[src/rtl/div_sched_if.sv]
// Request/response and divider-core signal bundle for div_sched.
// The master modport is the scheduler's view. The slave modport is the
// view of the environment, which holds the requesters and the core.
interface div_sched_if #(
  parameter int XLEN = 32,
  parameter int NREQ = 2
);
  // requester side
  logic [NREQ-1:0]            req_valid_i;
  logic [NREQ-1:0]            req_ready_o;
  logic [NREQ-1:0][XLEN-1:0]  req_dividend_i;
  logic [NREQ-1:0][XLEN-1:0]  req_divisor_i;
  logic [NREQ-1:0]            flush_i;
  logic [NREQ-1:0]            rsp_valid_o;
  logic [NREQ-1:0]            rsp_ready_i;
  logic [XLEN-1:0]            rsp_quotient_o;
  logic [XLEN-1:0]            rsp_remainder_o;
  logic                       rsp_dbz_o;
  // divider core side
  logic                       div_start_o;
  logic [XLEN-1:0]            div_dividend_o;
  logic [XLEN-1:0]            div_divisor_o;
  logic                       div_busy_i;
  logic                       div_done_i;
  logic                       div_dbz_i;
  logic [XLEN-1:0]            div_quotient_i;
  logic [XLEN-1:0]            div_remainder_i;

  modport master (
    input  req_valid_i, req_dividend_i, req_divisor_i, flush_i, rsp_ready_i,
    input  div_busy_i, div_done_i, div_dbz_i, div_quotient_i, div_remainder_i,
    output req_ready_o, rsp_valid_o, rsp_quotient_o, rsp_remainder_o, rsp_dbz_o,
    output div_start_o, div_dividend_o, div_divisor_o
  );

  modport slave (
    output req_valid_i, req_dividend_i, req_divisor_i, flush_i, rsp_ready_i,
    output div_busy_i, div_done_i, div_dbz_i, div_quotient_i, div_remainder_i,
    input  req_ready_o, rsp_valid_o, rsp_quotient_o, rsp_remainder_o, rsp_dbz_o,
    input  div_start_o, div_dividend_o, div_divisor_o
  );
endinterface

[src/rtl/div_sched.sv]
// Round-robin scheduler that shares one iterative unsigned divider among
// NREQ requesters. A divisor of zero is answered without using the core.
// A one-entry cache answers a repeat of the last computed pair without
// using the core.
module div_sched #(
  parameter int XLEN     = 32,
  parameter int NREQ     = 2,
  parameter bit CACHE_EN = 1'b1
) (
  input  logic          clk_i,
  input  logic          rst_ni,
  div_sched_if.master   bus
);
  localparam int PW = (NREQ > 1) ? $clog2(NREQ) : 1;

  typedef enum logic [1:0] {IDLE, START, WAIT, RESP} state_t;

  state_t             r_state;
  logic [PW-1:0]      r_ptr;
  logic [PW-1:0]      r_owner;
  logic               r_killed;
  logic               r_start;
  logic [XLEN-1:0]    r_dvd;
  logic [XLEN-1:0]    r_dvs;
  logic [XLEN-1:0]    r_quo;
  logic [XLEN-1:0]    r_rem;
  logic               r_dbz;
  logic [NREQ-1:0]    r_rsp_valid;
  logic               r_c_vld;
  logic [XLEN-1:0]    r_c_dvd;
  logic [XLEN-1:0]    r_c_dvs;
  logic [XLEN-1:0]    r_c_quo;
  logic [XLEN-1:0]    r_c_rem;
  logic               r_c_dbz;

  logic [NREQ-1:0]    w_elig;
  logic               w_gnt_vld;
  logic [PW-1:0]      w_gnt_idx;
  logic [PW-1:0]      w_idx;
  logic [NREQ-1:0]    w_gnt_onehot;
  logic [NREQ-1:0]    w_own_onehot;
  logic [XLEN-1:0]    w_sel_dvd;
  logic [XLEN-1:0]    w_sel_dvs;
  logic               w_hit;
  logic               w_own_flush;
  logic               w_own_ready;

  // Pointer successor, wrapping at NREQ-1 for non-power-of-two counts.
  function automatic logic [PW-1:0] next_idx(input logic [PW-1:0] idx);
    if (int'(idx) == NREQ - 1) return '0;
    return idx + PW'(1);
  endfunction

  // Round-robin pick. Scanning downward leaves the requester closest to the pointer as the winner.
  always_comb begin
    w_gnt_vld = 1'b0;
    w_gnt_idx = '0;
    w_idx     = '0;
    w_elig    = bus.req_valid_i & ~bus.flush_i;
    for (int k = NREQ - 1; k >= 0; k--) begin
      w_idx = PW'((int'(r_ptr) + k) % NREQ);
      if (w_elig[w_idx]) begin
        w_gnt_vld = 1'b1;
        w_gnt_idx = w_idx;
      end
    end
  end

  assign w_gnt_onehot = NREQ'(1) << w_gnt_idx;
  assign w_own_onehot = NREQ'(1) << r_owner;
  assign w_sel_dvd    = bus.req_dividend_i[w_gnt_idx];
  assign w_sel_dvs    = bus.req_divisor_i[w_gnt_idx];
  assign w_hit        = CACHE_EN && r_c_vld && (w_sel_dvd == r_c_dvd) && (w_sel_dvs == r_c_dvs);
  assign w_own_flush  = bus.flush_i[r_owner];
  assign w_own_ready  = bus.rsp_ready_i[r_owner];

  // Ready is gated by reset so that every output reads zero while reset is held.
  assign bus.req_ready_o     = (rst_ni && r_state == IDLE && w_gnt_vld) ? w_gnt_onehot : '0;
  assign bus.rsp_valid_o     = r_rsp_valid;
  assign bus.rsp_quotient_o  = r_quo;
  assign bus.rsp_remainder_o = r_rem;
  assign bus.rsp_dbz_o       = r_dbz;
  assign bus.div_start_o     = r_start;
  assign bus.div_dividend_o  = r_dvd;
  assign bus.div_divisor_o   = r_dvs;

  // Scheduler FSM: accept, bypass or start the core, wait for done, then hand back the result.
  always_ff @(posedge clk_i or negedge rst_ni) begin
    if (!rst_ni) begin
      r_state     <= IDLE;
      r_ptr       <= '0;
      r_owner     <= '0;
      r_killed    <= 1'b0;
      r_start     <= 1'b0;
      r_dvd       <= '0;
      r_dvs       <= '0;
      r_quo       <= '0;
      r_rem       <= '0;
      r_dbz       <= 1'b0;
      r_rsp_valid <= '0;
      r_c_vld     <= 1'b0;
      r_c_dvd     <= '0;
      r_c_dvs     <= '0;
      r_c_quo     <= '0;
      r_c_rem     <= '0;
      r_c_dbz     <= 1'b0;
    end else begin
      case (r_state)
        IDLE: begin
          if (w_gnt_vld) begin
            r_owner  <= w_gnt_idx;
            r_dvd    <= w_sel_dvd;
            r_dvs    <= w_sel_dvs;
            r_killed <= 1'b0;
            if (w_sel_dvs == '0) begin
              r_quo       <= '1;
              r_rem       <= w_sel_dvd;
              r_dbz       <= 1'b1;
              r_rsp_valid <= w_gnt_onehot;
              r_state     <= RESP;
            end else if (w_hit) begin
              r_quo       <= r_c_quo;
              r_rem       <= r_c_rem;
              r_dbz       <= r_c_dbz;
              r_rsp_valid <= w_gnt_onehot;
              r_state     <= RESP;
            end else begin
              // The pulse goes out in the first START cycle when the core is free.
              r_start <= ~bus.div_busy_i;
              r_state <= START;
            end
          end
        end
        START: begin
          if (w_own_flush) begin
            r_start <= 1'b0;
            r_ptr   <= next_idx(r_owner);
            r_state <= IDLE;
          end else if (r_start) begin
            r_start <= 1'b0;
            r_state <= WAIT;
          end else if (!bus.div_busy_i) begin
            r_start <= 1'b1;
          end
        end
        WAIT: begin
          if (w_own_flush) r_killed <= 1'b1;
          if (bus.div_done_i) begin
            r_quo   <= bus.div_quotient_i;
            r_rem   <= bus.div_remainder_i;
            r_dbz   <= bus.div_dbz_i;
            r_c_vld <= 1'b1;
            r_c_dvd <= r_dvd;
            r_c_dvs <= r_dvs;
            r_c_quo <= bus.div_quotient_i;
            r_c_rem <= bus.div_remainder_i;
            r_c_dbz <= bus.div_dbz_i;
            if (r_killed || w_own_flush) begin
              r_ptr   <= next_idx(r_owner);
              r_state <= IDLE;
            end else begin
              r_rsp_valid <= w_own_onehot;
              r_state     <= RESP;
            end
          end
        end
        RESP: begin
          // A flush in the same cycle as ready is treated as a consumed response.
          if (w_own_ready || w_own_flush) begin
            r_rsp_valid <= '0;
            r_ptr       <= next_idx(r_owner);
            r_state     <= IDLE;
          end
        end
        default: r_state <= IDLE;
      endcase
    end
  end
endmodule

[src/flat_wrapper.sv]
// flat-port wrapper written by rule: the top's interface ports become plain ports
module div_sched_flat 
#(
  parameter int XLEN     = 32,
  parameter int NREQ     = 2,
  parameter bit CACHE_EN = 1'b1
)
  (clk_i, rst_ni, bus_req_valid_i, bus_req_dividend_i, bus_req_divisor_i, bus_flush_i, bus_rsp_ready_i, bus_div_busy_i, bus_div_done_i, bus_div_dbz_i, bus_div_quotient_i, bus_div_remainder_i, bus_req_ready_o, bus_rsp_valid_o, bus_rsp_quotient_o, bus_rsp_remainder_o, bus_rsp_dbz_o, bus_div_start_o, bus_div_dividend_o, bus_div_divisor_o);
  div_sched_if #(.XLEN(XLEN), .NREQ(NREQ)) bus_i ();
  input  logic clk_i;
  input  logic rst_ni;
  input wire logic [$bits(bus_i.req_valid_i)-1:0] bus_req_valid_i;
  input wire logic [$bits(bus_i.req_dividend_i)-1:0] bus_req_dividend_i;
  input wire logic [$bits(bus_i.req_divisor_i)-1:0] bus_req_divisor_i;
  input wire logic [$bits(bus_i.flush_i)-1:0] bus_flush_i;
  input wire logic [$bits(bus_i.rsp_ready_i)-1:0] bus_rsp_ready_i;
  input wire logic [$bits(bus_i.div_busy_i)-1:0] bus_div_busy_i;
  input wire logic [$bits(bus_i.div_done_i)-1:0] bus_div_done_i;
  input wire logic [$bits(bus_i.div_dbz_i)-1:0] bus_div_dbz_i;
  input wire logic [$bits(bus_i.div_quotient_i)-1:0] bus_div_quotient_i;
  input wire logic [$bits(bus_i.div_remainder_i)-1:0] bus_div_remainder_i;
  output wire logic [$bits(bus_i.req_ready_o)-1:0] bus_req_ready_o;
  output wire logic [$bits(bus_i.rsp_valid_o)-1:0] bus_rsp_valid_o;
  output wire logic [$bits(bus_i.rsp_quotient_o)-1:0] bus_rsp_quotient_o;
  output wire logic [$bits(bus_i.rsp_remainder_o)-1:0] bus_rsp_remainder_o;
  output wire logic [$bits(bus_i.rsp_dbz_o)-1:0] bus_rsp_dbz_o;
  output wire logic [$bits(bus_i.div_start_o)-1:0] bus_div_start_o;
  output wire logic [$bits(bus_i.div_dividend_o)-1:0] bus_div_dividend_o;
  output wire logic [$bits(bus_i.div_divisor_o)-1:0] bus_div_divisor_o;
  assign bus_i.req_valid_i = bus_req_valid_i;
  assign bus_i.req_dividend_i = bus_req_dividend_i;
  assign bus_i.req_divisor_i = bus_req_divisor_i;
  assign bus_i.flush_i = bus_flush_i;
  assign bus_i.rsp_ready_i = bus_rsp_ready_i;
  assign bus_i.div_busy_i = bus_div_busy_i;
  assign bus_i.div_done_i = bus_div_done_i;
  assign bus_i.div_dbz_i = bus_div_dbz_i;
  assign bus_i.div_quotient_i = bus_div_quotient_i;
  assign bus_i.div_remainder_i = bus_div_remainder_i;
  assign bus_req_ready_o = bus_i.req_ready_o;
  assign bus_rsp_valid_o = bus_i.rsp_valid_o;
  assign bus_rsp_quotient_o = bus_i.rsp_quotient_o;
  assign bus_rsp_remainder_o = bus_i.rsp_remainder_o;
  assign bus_rsp_dbz_o = bus_i.rsp_dbz_o;
  assign bus_div_start_o = bus_i.div_start_o;
  assign bus_div_dividend_o = bus_i.div_dividend_o;
  assign bus_div_divisor_o = bus_i.div_divisor_o;
  div_sched #(.XLEN(XLEN), .NREQ(NREQ), .CACHE_EN(CACHE_EN)) u_core (.clk_i(clk_i), .rst_ni(rst_ni), .bus(bus_i));
endmodule
[config.mk]
export PLATFORM = ihp-sg13g2
export DESIGN_NAME = div_sched_flat
export DESIGN_NICKNAME = d
export VERILOG_FILES = /design/src/rtl/div_sched_if.sv /design/src/rtl/div_sched.sv /design/src/flat_wrapper.sv
export SDC_FILE = /design/constraint.sdc
export NUM_CORES = 1
export LEC_CHECK = 0
export ABC_AREA = 1
export BUFFER_PORTS_ARGS = -buffer_cell sg13g2_buf_2
export CORE_MARGIN = 24
export CORE_UTILIZATION = 51
export DETAILED_ROUTE_END_ITERATION = 16
export GPL_ROUTABILITY_DRIVEN = 1
export PLACE_DENSITY = 0.78
export SYNTH_ARGS = -nofsm -noshare
export SYNTH_HDL_FRONTEND = slang
export SYNTH_SLANG_ARGS = --single-unit
[constraint.sdc]
create_clock -name clk_i -period 2.5 [get_ports clk_i]
set_input_delay 0 -clock clk_i [delete_from_list [all_inputs] [get_ports clk_i]]
set_output_delay 0 -clock clk_i [all_outputs]
set_load 0.03 [all_outputs]
==> results of run 1 <==
[layout by cell type (no fill, tap or decap)]
cell,instances
nor2_1,189
nand2b_1,87
nand3b_1,43
nor4_1,1
mux2_1,72
nand2_1,405
dlygate4sd3_1,82
buf_8,23
inv_2,1
buf_1,181
and2_1,3
nand2_2,5
nand4_1,9
a22oi_1,34
nor2_2,2
a21o_1,1
xnor2_1,13
nor4_2,2
buf_2,366
o21ai_1,53
dfrbpq_1,267
inv_1,106
nor2b_1,3
nor3_1,7
buf_16,42
xor2_1,3
a21oi_1,100
nand3_1,198
buf_4,17
[cell type report]
type                       count  area [um^2]  share of cell area, %
timing repair buffer         661         6600                   19.7
multi-input combinational   1230        11100                   33.2
inverter                     107          584                   1.75
clock buffer                  50         2070                   6.20
sequential                   267        13100                   39.1
[per-stage QoR]
stage / util (%) / hold slack, ns / cell area (um^2) / power, uW
2_1_floorplan: - / 0.0970 / 25800 / 12600
3_3_place_gp: 60.7 / 0.195 / 29900 / 14600
3_5_place_dp: 60.7 / 0.201 / 29900 / 14800
4_1_cts: 67.6 / 0.00243 / 33300 / 18900
5_1_grt: 67.9 / 0.000283 / 33400 / 19800
6_report: 67.9 / 0.0282 / 33400 / 19000
[logic make-up (layout without fill, tap and decap cells)]
logic type	Yosys count	in the layout	share of synthesized area (%)
AND/OR/NAND/NOR	954	954	30.0
buffers and inverters	219	818	6.46
AO/OA/AOI/OAI	188	188	6.86
XOR/XNOR	16	16	0.900
flip-flops	267	267	50.7
multiplexers	72	72	5.06
[critical path, stage by stage, from the launching register on]
cell and delay [ns]:
dfrbpq_1 0.18, inv_1 0.03, nand3_1 0.10, buf_1 0.12, buf_4 0.11, buf_2 0.10
buf_1 0.11, nand3_1 0.05, nand2_1 0.10, inv_1 0.08, nand4_1 0.22, nor4_2 0.17
buf_2 0.13, nand2_2 0.05, buf_2 0.14, buf_2 0.16, nand2b_1 0.06, nand3_1 0.10
nand2_1 0.07, nand2_1 0.07, nand2_1 0.04
[power groups by stage]
stage / clock network (uW) / registers, uW / logic (uW)
after floorplan: 0 / 9850 / 2800
after global placement: 0 / 9210 / 5420
after detailed placement: 0 / 9260 / 5550
after CTS: 3960 / 9230 / 5680
after global routing: 4110 / 9400 / 6250
final: 3960 / 9250 / 5740
[what timing repair did]
| item | 4_1_cts | 5_1_grt |
|---|---|---|
| setup buffers | 0 | 3 |
| resized for setup | 0 | 19 |
| hold buffers | 80 | 2 |
| hold endpoints to repair | 140 | 2 |
| setup endpoints to repair | 0 | 67 |
[worst paths after layout]
kind | endpoint | cells past startpoint
min | u_core.bus.div_divisor_o[23]$_DFFE_PN0P_ | 4
min reg2reg | u_core.r_c_quo[25]$_DFFE_PN0P_ | 2
min in group asynchronous | u_core.bus.div_dividend_o[30]$_DFFE_PN0P_ | 2
max | u_core.bus.rsp_remainder_o[13]$_DFFE_PN0P_ | 20
max in group asynchronous | u_core.r_c_quo[24]$_DFFE_PN0P_ | 5
max reg2reg | u_core.bus.rsp_remainder_o[13]$_DFFE_PN0P_ | 20
[metal layers]
layer   vias up  wire [um]  global-route usage (%)
Metal3      577      29700                    18.2
Metal5        -         44                       0
Metal2     6574      37400                    31.3
Metal4        8       4930                    1.29
Metal1     7017          -                       -
[sequential cells by signal, indices dropped and copies added (netlist names)]
register,cells
u_core.bus.rsp_dbz_o,1
u_core.r_c_dvd,32
u_core.r_c_rem,32
u_core.r_state,2
u_core.r_owner,1
u_core.bus.div_divisor_o,32
u_core.r_killed,1
u_core.r_ptr,1
u_core.bus.rsp_remainder_o,32
u_core.r_c_dbz,1
u_core.bus.rsp_quotient_o,32
u_core.r_c_quo,32
u_core.bus.rsp_valid_o,2
u_core.bus.div_start_o,1
u_core.bus.div_dividend_o,32
u_core.r_c_vld,1
u_core.r_c_dvs,32
==> results.md, run 1 <==
- Status: finished clean
- Seq pwr share: 48.8%
- RSZ-0062 raised after global routing: true
- Initial core utilization: 52.4%
- # port buffers: 336
- Average wire per cell in the routed design: 31.2 um
- Switching Share: 29.5%
- Detailed placement HPWL: 57,700 um
- Syn_nets: 1,919
- Most instantiated cells after synthesis: nand2_1 (407), dfrbpq_1 (267), nand3_1 (198)
- Relative slew slack: 83.1%
- Num rows: 58
- TNS Setup: 0 ns
- Skew-Pair Late Insertion Delay: 0.31 ns
- CP startpoint kind: flip-flop
- # placed instances: 2,180
- Synthesized instance count: 1,716
- Seq/Total Area, Yosys: 50.7%
- Min Tclk post-route: 2.33 ns
- Die Y: 273 um
- Yosys top cell by area: dfrbpq_1
- Fill cells: 2,372
- Core Region: 49,300 um^2
- Total of max-cap violations: 0
- Hold/Removal Path Class: input pin to flip-flop
- Top cells by area, synth: dfrbpq_1 (51%), nand2_1 (11%), nand3_1 (7.0%)
- Yosys Warn Count: 1
- Top-count cell post-synth: nand2_1
- Drt via density: 6.12
- Die width: 273 um
- Setup slack, reg-to-reg: 0.17 ns
- Main synth FF type: dfrbpq_1
- Antenna Cells: 0
- Largest net degree at the start of global routing: 9
- I/O Pins: 337
- Vias in the first global route: 14,100
- Total track usage: 12.3%
- Comb power frac: 30.3%
- First-pass GRT wire length: 105,000 um
- Worst Skew: 0.00692 ns
- DRT Pass-1 Iters: 5
- Synthesis-to-finish area growth: 29.5%
- R2R Path Start: u_core.r_ptr$_DFFE_PN0P_
- P_int: 13,400 uW
- Mapped Area: 25,800 um^2
- Tcrit/Tclk final: 93.3%
- Sw power: 5580 uW
- Num CTS Buffers: 43
- Min-delay src: bus_req_divisor_i[23]
- Crit. End Element: flip-flop
- Synth top area share: 50.7%
- Clock Tree Buf Depth: 3
- #FFs+latches synth: 267
- Num tapcells: 0
- Hold Fails Final Rpt: 0
- Worst Setup SP: u_core.r_ptr$_DFFE_PN0P_
- Pleak: 1.25 uW
- Worst setup path class: flip-flop to flip-flop
- Post-synthesis cell type count: 25
- Clk sinks: 267
- Remaining antenna violation count after routing: 0
- Vias: 14,200
- GPL Wtd Cong: 0.550
- Non-filler cells, final: 2,315
- WL final: 72,100 um
- Worst EP required: 2.68 ns
- Fmax: 0.429 GHz
- Die Area: 74,500 um^2
- CTS Root Buffer Type: buf_8
- Max FO, Critical Path: 8
- Layout net count: 2,513
- Max-fanout violation count: 0
- Worst path arrival time: 2.52 ns
- CTS tree: built
- DRC: 0
- Grt total ovfl: 0
- Worst Max-Slew Pin Slew: 0.423 ns
- Share of layout cells above drive strength 1: 19.8%
- PnR worst setup slack: 0.168 ns
- Reg clk slew, reported paths: 0.03 ns
- Power per cell area: 567 nW/um^2
- Drt initial violations: 948
- Worst slack at placement: 0.0224 ns
- Pins Over Slew Limit: 0
- Maximum vdd drop: 18,800 uV
- Syn_area_per_cell: 15.0 um^2
- Initial antenna violation count: 0
- H-tree levels: 3
- Final setup viols: 0
- Clock power frac: 20.9%
Note: power is estimated with default switching activity, not from simulation.
==> inputs of run 2 (changes only) <==
- CELL_PAD_IN_SITES_DETAIL_PLACEMENT: unset -> 1
- CELL_PAD_IN_SITES_GLOBAL_PLACEMENT: unset -> 2
- CORE_UTILIZATION: 51 -> 35
- PLACE_DENSITY: 0.78 -> 0.92
==> run 2 against run 1 <==
Against the previous run: setup slack got worse by 0.073 ns; sequential power barely moved; global-route usage fell by 2.0 points; sequential share of layout area fell by 1.1 points; clock skew rose by 0.0083 ns; register-to-register slack got worse by 0.07 ns; routed wire length rose by 15%; cell count rose by 1.8%; first-iteration DRC count fell by 15%; combinational power rose by 5.2%; critical path type unchanged.
==> results.md, run 2 (synthesized netlist as in run 1, its figures left out) <==
- Status: finished clean (unchanged)
- Maximum vdd drop: 10,900 uV (was 18,800 uV)
- Clock power frac: 20.8% (was 20.9%)
- Sw power: 5850 uW (was 5580 uW)
- Die Y: 320 um (was 273 um)
- Initial antenna violation count: 0 (unchanged)
- Worst path arrival time: 2.59 ns (was 2.52 ns)
- First-pass GRT wire length: 120,000 um (was 105,000 um)
- Crit. End Element: flip-flop (unchanged)
- Max-fanout violation count: 0 (unchanged)
- H-tree levels: 3 (unchanged)
- Comb power frac: 31.2% (was 30.3%)
- Hold Fails Final Rpt: 0 (unchanged)
- Average wire per cell in the routed design: 35.1 um (was 31.2 um)
- Seq pwr share: 47.9% (was 48.8%)
- Metal4 Resource Use GR: 0.621% (was 1.29%)
- Num CTS Buffers: 43 (unchanged)
- Drt initial violations: 807 (was 948)
- Clock Tree Buf Depth: 3 (unchanged)
- Most frequent cells in the layout: nand2_1 (379), buf_2 (376), dfrbpq_1 (267), nand3_1 (198), nor2_1 (183) (was nand2_1 (405), buf_2 (366), dfrbpq_1 (267), nand3_1 (198), nor2_1 (189))
- Detailed placement HPWL: 66,600 um (was 57,700 um)
- Clk sinks: 267 (unchanged)
- Pins Over Slew Limit: 0 (unchanged)
- Die Area: 102,000 um^2 (was 74,500 um^2)
- I/O Pins: 337 (unchanged)
- Worst reg2reg path depth: 23 (was 20)
- Switching Share: 30.3% (was 29.5%)
- Fill cells: 5,028 (was 2,372)
- Worst Skew: 0.0152 ns (was 0.00692 ns)
- Worst Max-Slew Pin Slew: 0.350 ns (was 0.423 ns)
- R2R Path Start: u_core.r_ptr$_DFFE_PN0P_ (unchanged)
- CTS Root Buffer Type: buf_8 (unchanged)
- Pleak: 2.43 uW (was 1.25 uW)
- CTS tree: built (unchanged)
- Setup slack, reg-to-reg: 0.1 ns (was 0.17 ns)
- # port buffers: 336 (unchanged)
- Hold_ws: 0.0198 ns (was 0.0282 ns)
- DRT Pass-1 Iters: 5 (unchanged)
- GPL Wtd Cong: 0.566 (was 0.550)
- Non-filler cells, final: 2,356 (was 2,315)
- Skew-Pair Late Insertion Delay: 0.32 ns (was 0.31 ns)
- Grt Metal3 use: 15.4% (was 18.2%)
- DP Area: 30,000 um^2 (was 29,900 um^2)
- Synthesis-to-finish area growth: 33.2% (was 29.5%)
- RSZ-0062 raised after global routing: true (unchanged)
- Relative slew slack: 86.1% (was 83.1%)
- Share of layout cells above drive strength 1: 22.3% (was 19.8%)
- Worst EP required: 2.69 ns (was 2.68 ns)
- DRC: 0 (unchanged)
- Worst setup path class: flip-flop to flip-flop (unchanged)
- Min-delay src: bus_req_divisor_i[38] (was bus_req_divisor_i[23])
- Most common cell after layout, fill and taps aside: nand2_1 (unchanged)
- Hold/Removal Path Class: input pin to flip-flop (unchanged)
- Grt total ovfl: 0 (unchanged)
- Power per cell area: 562 nW/um^2 (was 567 nW/um^2)
- Metal2 Use GR: 26.3% (was 31.3%)
- WL final: 82,600 um (was 72,100 um)
- CP startpoint kind: flip-flop (unchanged)
- Total track usage: 10.3% (was 12.3%)
- P_int: 13,500 uW (was 13,400 uW)
- Total of max-cap violations: 0 (unchanged)
- Die width: 320 um (was 273 um)
- Initial core utilization: 35.5% (was 52.4%)
- Core Region: 72,800 um^2 (was 49,300 um^2)
- Num rows: 71 (was 58)
- Worst reg2reg path endpoint: u_core.bus.rsp_quotient_o[12]$_DFFE_PN0P_ (was u_core.bus.rsp_remainder_o[13]$_DFFE_PN0P_)
- Drt via density: 6.05 (was 6.12)
- Remaining antenna violation count after routing: 0 (unchanged)
- Antenna Cells: 0 (unchanged)
- Min Tclk post-route: 2.40 ns (was 2.33 ns)
- Largest net degree at the start of global routing: 9 (unchanged)
- Max FO, Critical Path: 8 (unchanged)
- Final setup viols: 0 (unchanged)
- Design Area, Final: 34,400 um^2 (was 33,400 um^2)
- Tcrit/Tclk final: 96.2% (was 93.3%)
- Grt peak-use layer: Metal2 (unchanged)
- Hold depth: 5 (was 4)
- # placed instances: 2,184 (was 2,180)
- Vias in the first global route: 15,000 (was 14,100)
- Hold Path End: u_core.bus.div_divisor_o[6]$_DFFE_PN0P_ (was u_core.bus.div_divisor_o[23]$_DFFE_PN0P_)
- Vias: 14,200 (about the same)
- Fmax: 0.416 GHz (was 0.429 GHz)
- Num tapcells: 0 (unchanged)
- Layout net count: 2,554 (was 2,513)
- Reg clk slew, reported paths: 0.03 ns (about the same)
==> run 2: cell count changes in the layout (fill, tap and decap cells not counted) <==
cell and change:
inv_1 -3, inv_2 +3, nand2_1 -26, buf_1 -10, buf_2 +10, nor2_1 -6, buf_8 +21, buf_4 +2
nor2_2 +6, dlygate4sd3_1 +18, nand2_2 +26
==> run 2: power groups by stage <==
stage,clock network [uW],registers (uW),logic [uW]
floorplan,0,9850,2800
global placement,0,9240,5610
detailed placement,0,9290,5800
CTS,4040,9270,5960
global route,4210,9420,6620
finish,4030,9270,6040
==> run 2: cell type report <==
class | count | area [um^2] | share of cell area [%]
clock buffers | 50 | 2070 | 6.03
inverters | 107 | 590 | 1.71
multi-input cells | 1230 | 11200 | 32.6
flip-flops and latches | 267 | 13100 | 38.0
repair buffers | 702 | 7430 | 21.6
==> run 2: per-layer routing <==
metal,wire length [um],part of all wire [%],up-vias
Metal1,-,-,7090
Metal2,45600,55,6886
Metal3,34100,41,268
Metal4,2850,3.4,0
Metal5,0,0,-
==> run 2: worst max-delay path by stage <==
stage                              from                                    endpoint  slack, ns  cells after the start
2_1_floorplan  u_core.r_ptr$_DFFE_PN0P_   u_core.bus.rsp_quotient_o[12]$_DFFE_PN0P_       0.72                     20
3_3_place_gp         bus_req_valid_i[1]  u_core.bus.rsp_remainder_o[16]$_DFFE_PN0P_      -0.27                     16
3_5_place_dp         bus_req_valid_i[1]   u_core.bus.rsp_quotient_o[26]$_DFFE_PN0P_      -0.40                     18
4_1_cts        u_core.r_ptr$_DFFE_PN0P_   u_core.bus.rsp_quotient_o[26]$_DFFE_PN0P_     0.0004                     20
5_1_grt        u_core.r_ptr$_DFFE_PN0P_   u_core.bus.rsp_quotient_o[17]$_DFFE_PN0P_      -0.08                     23
6_report       u_core.r_ptr$_DFFE_PN0P_   u_core.bus.rsp_quotient_o[12]$_DFFE_PN0P_        0.1                     23
==> run 2: critical path, stage by stage (launching register included) <==
cell and delay, ns:
dfrbpq_1 0.18, inv_1 0.03, nand3_1 0.04, buf_4 0.10, buf_8 0.07, nand2_2 0.05
buf_8 0.11, buf_8 0.09, buf_8 0.08, o21ai_1 0.21, buf_1 0.13, nand4_1 0.08
buf_1 0.10, nor4_2 0.18, buf_2 0.15, nand2_2 0.08, nand2_2 0.05, nand2_2 0.09
nand2_2 0.09, buf_8 0.11, buf_2 0.08, buf_1 0.08, nand2_1 0.05, nand2_1 0.04
==> run 2: per-stage QoR <==
step | power [uW] | TNS (ns) | worst slack, ns | utilization [%]
floorplan | 12600 | 0 | 0.725 | -
global placement | 14800 | -11.40 | -0.270 | 41.3
detailed placement | 15100 | -14.64 | -0.395 | 41.3
CTS | 19300 | 0 | 0.000427 | 46.5
global route | 20300 | -2.70 | -0.0822 | 47.2
finish | 19300 | 0 | 0.0953 | 47.2
==> run 2: repair_timing <==
action	4_1_cts	5_1_grt
hold buffers	97	3
pin swaps	7	13
hold endpoints to repair	155	2
gates resized for setup	18	68
setup buffers	8	16
setup endpoints to repair	69	69
==> inputs of run 3 (changes only) <==
- clock period: 2.5 -> 2.51 ns (I/O delays scaled with it)
==> run 3 against run 2 <==
Against the previous run: die area unchanged; largest power group unchanged; largest cell class unchanged; highest routed layer unchanged; global-route usage up 0.066 points; critical endpoint is now u_core.bus.rsp_quotient_o[30]$_DFFE_PN0P_; cell count up 0.93%.
==> results.md, run 3 (synthesized netlist as in run 1, its figures left out) <==
- Status: finished clean (unchanged)
- Clock Tree Buf Depth: 3 (unchanged)
- # port buffers: 336 (unchanged)
- H-tree levels: 3 (unchanged)
- Die Y: 320 um (unchanged)
- Pleak: 2.40 uW (was 2.43 uW)
- Most common cell after layout, fill and taps aside: nand2_1 (unchanged)
- Design Area, Final: 34,800 um^2 (was 34,400 um^2)
- Drt via density: 6.08 (was 6.05)
- Min-delay src: bus_req_divisor_i[4] (was bus_req_divisor_i[38])
- CTS Root Buffer Type: buf_8 (unchanged)
- Clk sinks: 267 (unchanged)
- CTS tree: built (unchanged)
- Worst setup path class: flip-flop to flip-flop (unchanged)
- Initial antenna violation count: 0 (unchanged)
- Num rows: 71 (unchanged)
- Hold Path End: u_core.bus.div_divisor_o[4]$_DFFE_PN0P_ (was u_core.bus.div_divisor_o[6]$_DFFE_PN0P_)
- Relative slew slack: 82.5% (was 86.1%)
- Crit path top cell by count: nand2_2
- Vias in the first global route: 15,100 (was 15,000)
- Max FO, Critical Path: 8 (unchanged)
- DRT Pass-1 Iters: 5 (unchanged)
- Master of the slowest instance on the critical path: nand4_1 (was o21ai_1)
- Core Region: 72,800 um^2 (unchanged)
- Total track usage: 10.4% (was 10.3%)
- Largest stage delay, worst path: 0.26 ns (was 0.21 ns)
- P_int: 13,400 uW (was 13,500 uW)
- Worst Max-Slew Pin Slew: 0.438 ns (was 0.350 ns)
- Skew-Pair Late Insertion Delay: 0.32 ns (about the same)
- Worst Skew: 0.0133 ns (was 0.0152 ns)
- WL final: 83,700 um (was 82,600 um)
- Initial core utilization: 35.5% (unchanged)
- DP Area: 30,200 um^2 (was 30,000 um^2)
- Final setup viols: 0 (unchanged)
- Maximum vdd drop: 17,700 uV (was 10,900 uV)
- CP startpoint kind: flip-flop (unchanged)
- Setup slack, reg-to-reg: 0.08 ns (was 0.1 ns)
- Comb power frac: 31.4% (was 31.2%)
- Crit. End Element: flip-flop (unchanged)
- Most frequent cells in the layout: nand2_1 (377), buf_2 (368), dfrbpq_1 (266), nand3_1 (198), buf_1 (194) (was nand2_1 (379), buf_2 (376), dfrbpq_1 (267), nand3_1 (198), nor2_1 (183))
- Layout net count: 2,576 (was 2,554)
- Vias: 14,500 (was 14,200)
- Tcrit/Tclk final: 96.6% (was 96.2%)
- Switching Share: 30.4% (was 30.3%)
- Total of max-cap violations: 0 (unchanged)
- Share of layout cells above drive strength 1: 22.3% (about the same)
- Largest net degree at the start of global routing: 9 (unchanged)
- Reg clk slew, reported paths: 0.03 ns (about the same)
- Hold_ws: 0.0121 ns (was 0.0198 ns)
- Power per cell area: 555 nW/um^2 (was 562 nW/um^2)
- Fmax: 0.412 GHz (was 0.416 GHz)
- Worst reg2reg path depth: 19 (was 23)
- Num tapcells: 0 (unchanged)
- Synthesis-to-finish area growth: 34.8% (was 33.2%)
- Grt total ovfl: 0 (unchanged)
- Detailed placement HPWL: 66,400 um (was 66,600 um)
- Critical path's top delay family: simple AND/OR/NAND/NOR gates (was buffers and inverters)
- Average wire per cell in the routed design: 35.2 um (was 35.1 um)
- Worst reg2reg path endpoint: u_core.bus.rsp_quotient_o[30]$_DFFE_PN0P_ (was u_core.bus.rsp_quotient_o[12]$_DFFE_PN0P_)
- Worst EP required: 2.70 ns (was 2.69 ns)
- GPL Wtd Cong: 0.568 (was 0.566)
- Pins Over Slew Limit: 0 (unchanged)
- Antenna Cells: 0 (unchanged)
- First-pass GRT wire length: 121,000 um (was 120,000 um)
- Drt initial violations: 772 (was 807)
- Min Tclk post-route: 2.43 ns (was 2.40 ns)
- Remaining antenna violation count after routing: 0 (unchanged)
- Die width: 320 um (unchanged)
- Clock power frac: 20.8% (about the same)
- Max-fanout violation count: 0 (unchanged)
- RSZ-0062 raised after global routing: true (unchanged)
- R2R Path Start: u_core.r_ptr$_DFFE_PN0P_ (unchanged)
- Worst-path cell chain: inv_2, nand3_1, buf_4, buf_4, buf_2, nand3b_1, nand2_2, buf_2, nand4_1, nor4_2, buf_2, nand2_2, nand2_2, nand2_2, nand2_2, buf_8, buf_8, nand2_1, nand2_1 (was inv_1, nand3_1, buf_4, buf_8, nand2_2, buf_8, buf_8, buf_8, o21ai_1, buf_1, nand4_1, buf_1, nor4_2, buf_2, nand2_2, nand2_2, nand2_2, nand2_2, buf_8, buf_2, buf_1, nand2_1, nand2_1)
- Worst path arrival time: 2.62 ns (was 2.59 ns)
- I/O Pins: 337 (unchanged)
- Hold depth: 4 (was 5)
- Hold/Removal Path Class: input pin to flip-flop (unchanged)
- Sw power: 5870 uW (was 5850 uW)
- Seq pwr share: 47.9% (about the same)
- CP bufs+invs: 8 (was 12)
- DRC: 0 (unchanged)
- Hold Fails Final Rpt: 0 (unchanged)
- Die Area: 102,000 um^2 (unchanged)
- TNS Setup: 0 ns (unchanged)
- Num CTS Buffers: 43 (unchanged)
-- run 3: cell types whose count changed in the layout (fill, tap and decap cells not counted), moves of 4 or more --
cell / before / now
buf_2: 376 / 368
buf_1: 171 / 194
buf_4: 19 / 23
buf_8: 44 / 38
buf_16: 42 / 49
-- run 3: layer usage --
layer	vias up	wire length (um)	part of all wire (%)	global-route usage, %
Metal1	7155	-	-	-
Metal2	6936	46000	55	26.9
Metal3	371	34100	41	15.2
Metal4	0	3570	4.3	0.530
Metal5	-	0	0	0
-- run 3: worst max-delay path by stage --
stage | from | end | slack [ns] | cells past startpoint
CTS | u_core.r_ptr$_DFFE_PN0P_ | u_core.bus.rsp_remainder_o[24]$_DFFE_PN0P_ | 0.001 | 19
detailed placement | u_core.r_ptr$_DFFE_PN0P_ | u_core.bus.rsp_remainder_o[29]$_DFFE_PN0P_ | -0.13 | 19
finish | u_core.r_ptr$_DFFE_PN0P_ | u_core.bus.rsp_quotient_o[30]$_DFFE_PN0P_ | 0.08 | 19
global placement | bus_req_valid_i[1] | u_core.bus.rsp_remainder_o[24]$_DFFE_PN0P_ | -0.10 | 18
floorplan | u_core.r_ptr$_DFFE_PN0P_ | u_core.bus.rsp_quotient_o[12]$_DFFE_PN0P_ | 0.73 | 20
global route | u_core.r_ptr$_DFFE_PN0P_ | u_core.bus.rsp_remainder_o[11]$_DFFE_PN0P_ | -0.05 | 20
-- run 3: area by class of cell --
type / count / area [um^2]
Fill cell: 5043 / 38000
Multi-Input combinational cell: 1230 / 11300
Sequential cell: 267 / 13100
Clock buffer: 50 / 2070
Inverter: 107 / 586
Timing Repair Buffer: 724 / 7790
-- run 3: power groups by stage --
stage | clock (uW) | combinational [uW] | sequential (uW)
2_1_floorplan | 0 | 2790 | 9810
3_3_place_gp | 0 | 5600 | 9180
3_5_place_dp | 0 | 5770 | 9240
4_1_cts | 4020 | 5920 | 9220
5_1_grt | 4200 | 6640 | 9380
6_report | 4010 | 6060 | 9240
-- run 3: worst min-delay path, stage by stage --
cell      delay [ns]
buf_2           0.06
nand2b_1        0.11
nand2_2         0.07
a21oi_1         0.06
-- run 3: what timing repair did --
item                       4_1_cts  5_1_grt
pin swaps                        4       21
hold endpoints to repair       157        3
hold buffers                    98        4
setup endpoints to repair       67       69
gates resized for setup          8       99
setup buffers                    1       22
cloned                           0        0
-- run 3: metrics by stage --
stage,worst slack [ns],std cells,utilization (%),total power [uW]
floorplan,0.735,1716,-,12600
global placement,-0.100,2203,41.5,14800
finish,0.0848,2378,47.8,19300
global route,-0.0528,2378,47.8,20200
detailed placement,-0.134,2203,41.5,15000
CTS,0.00101,2352,46.6,19200
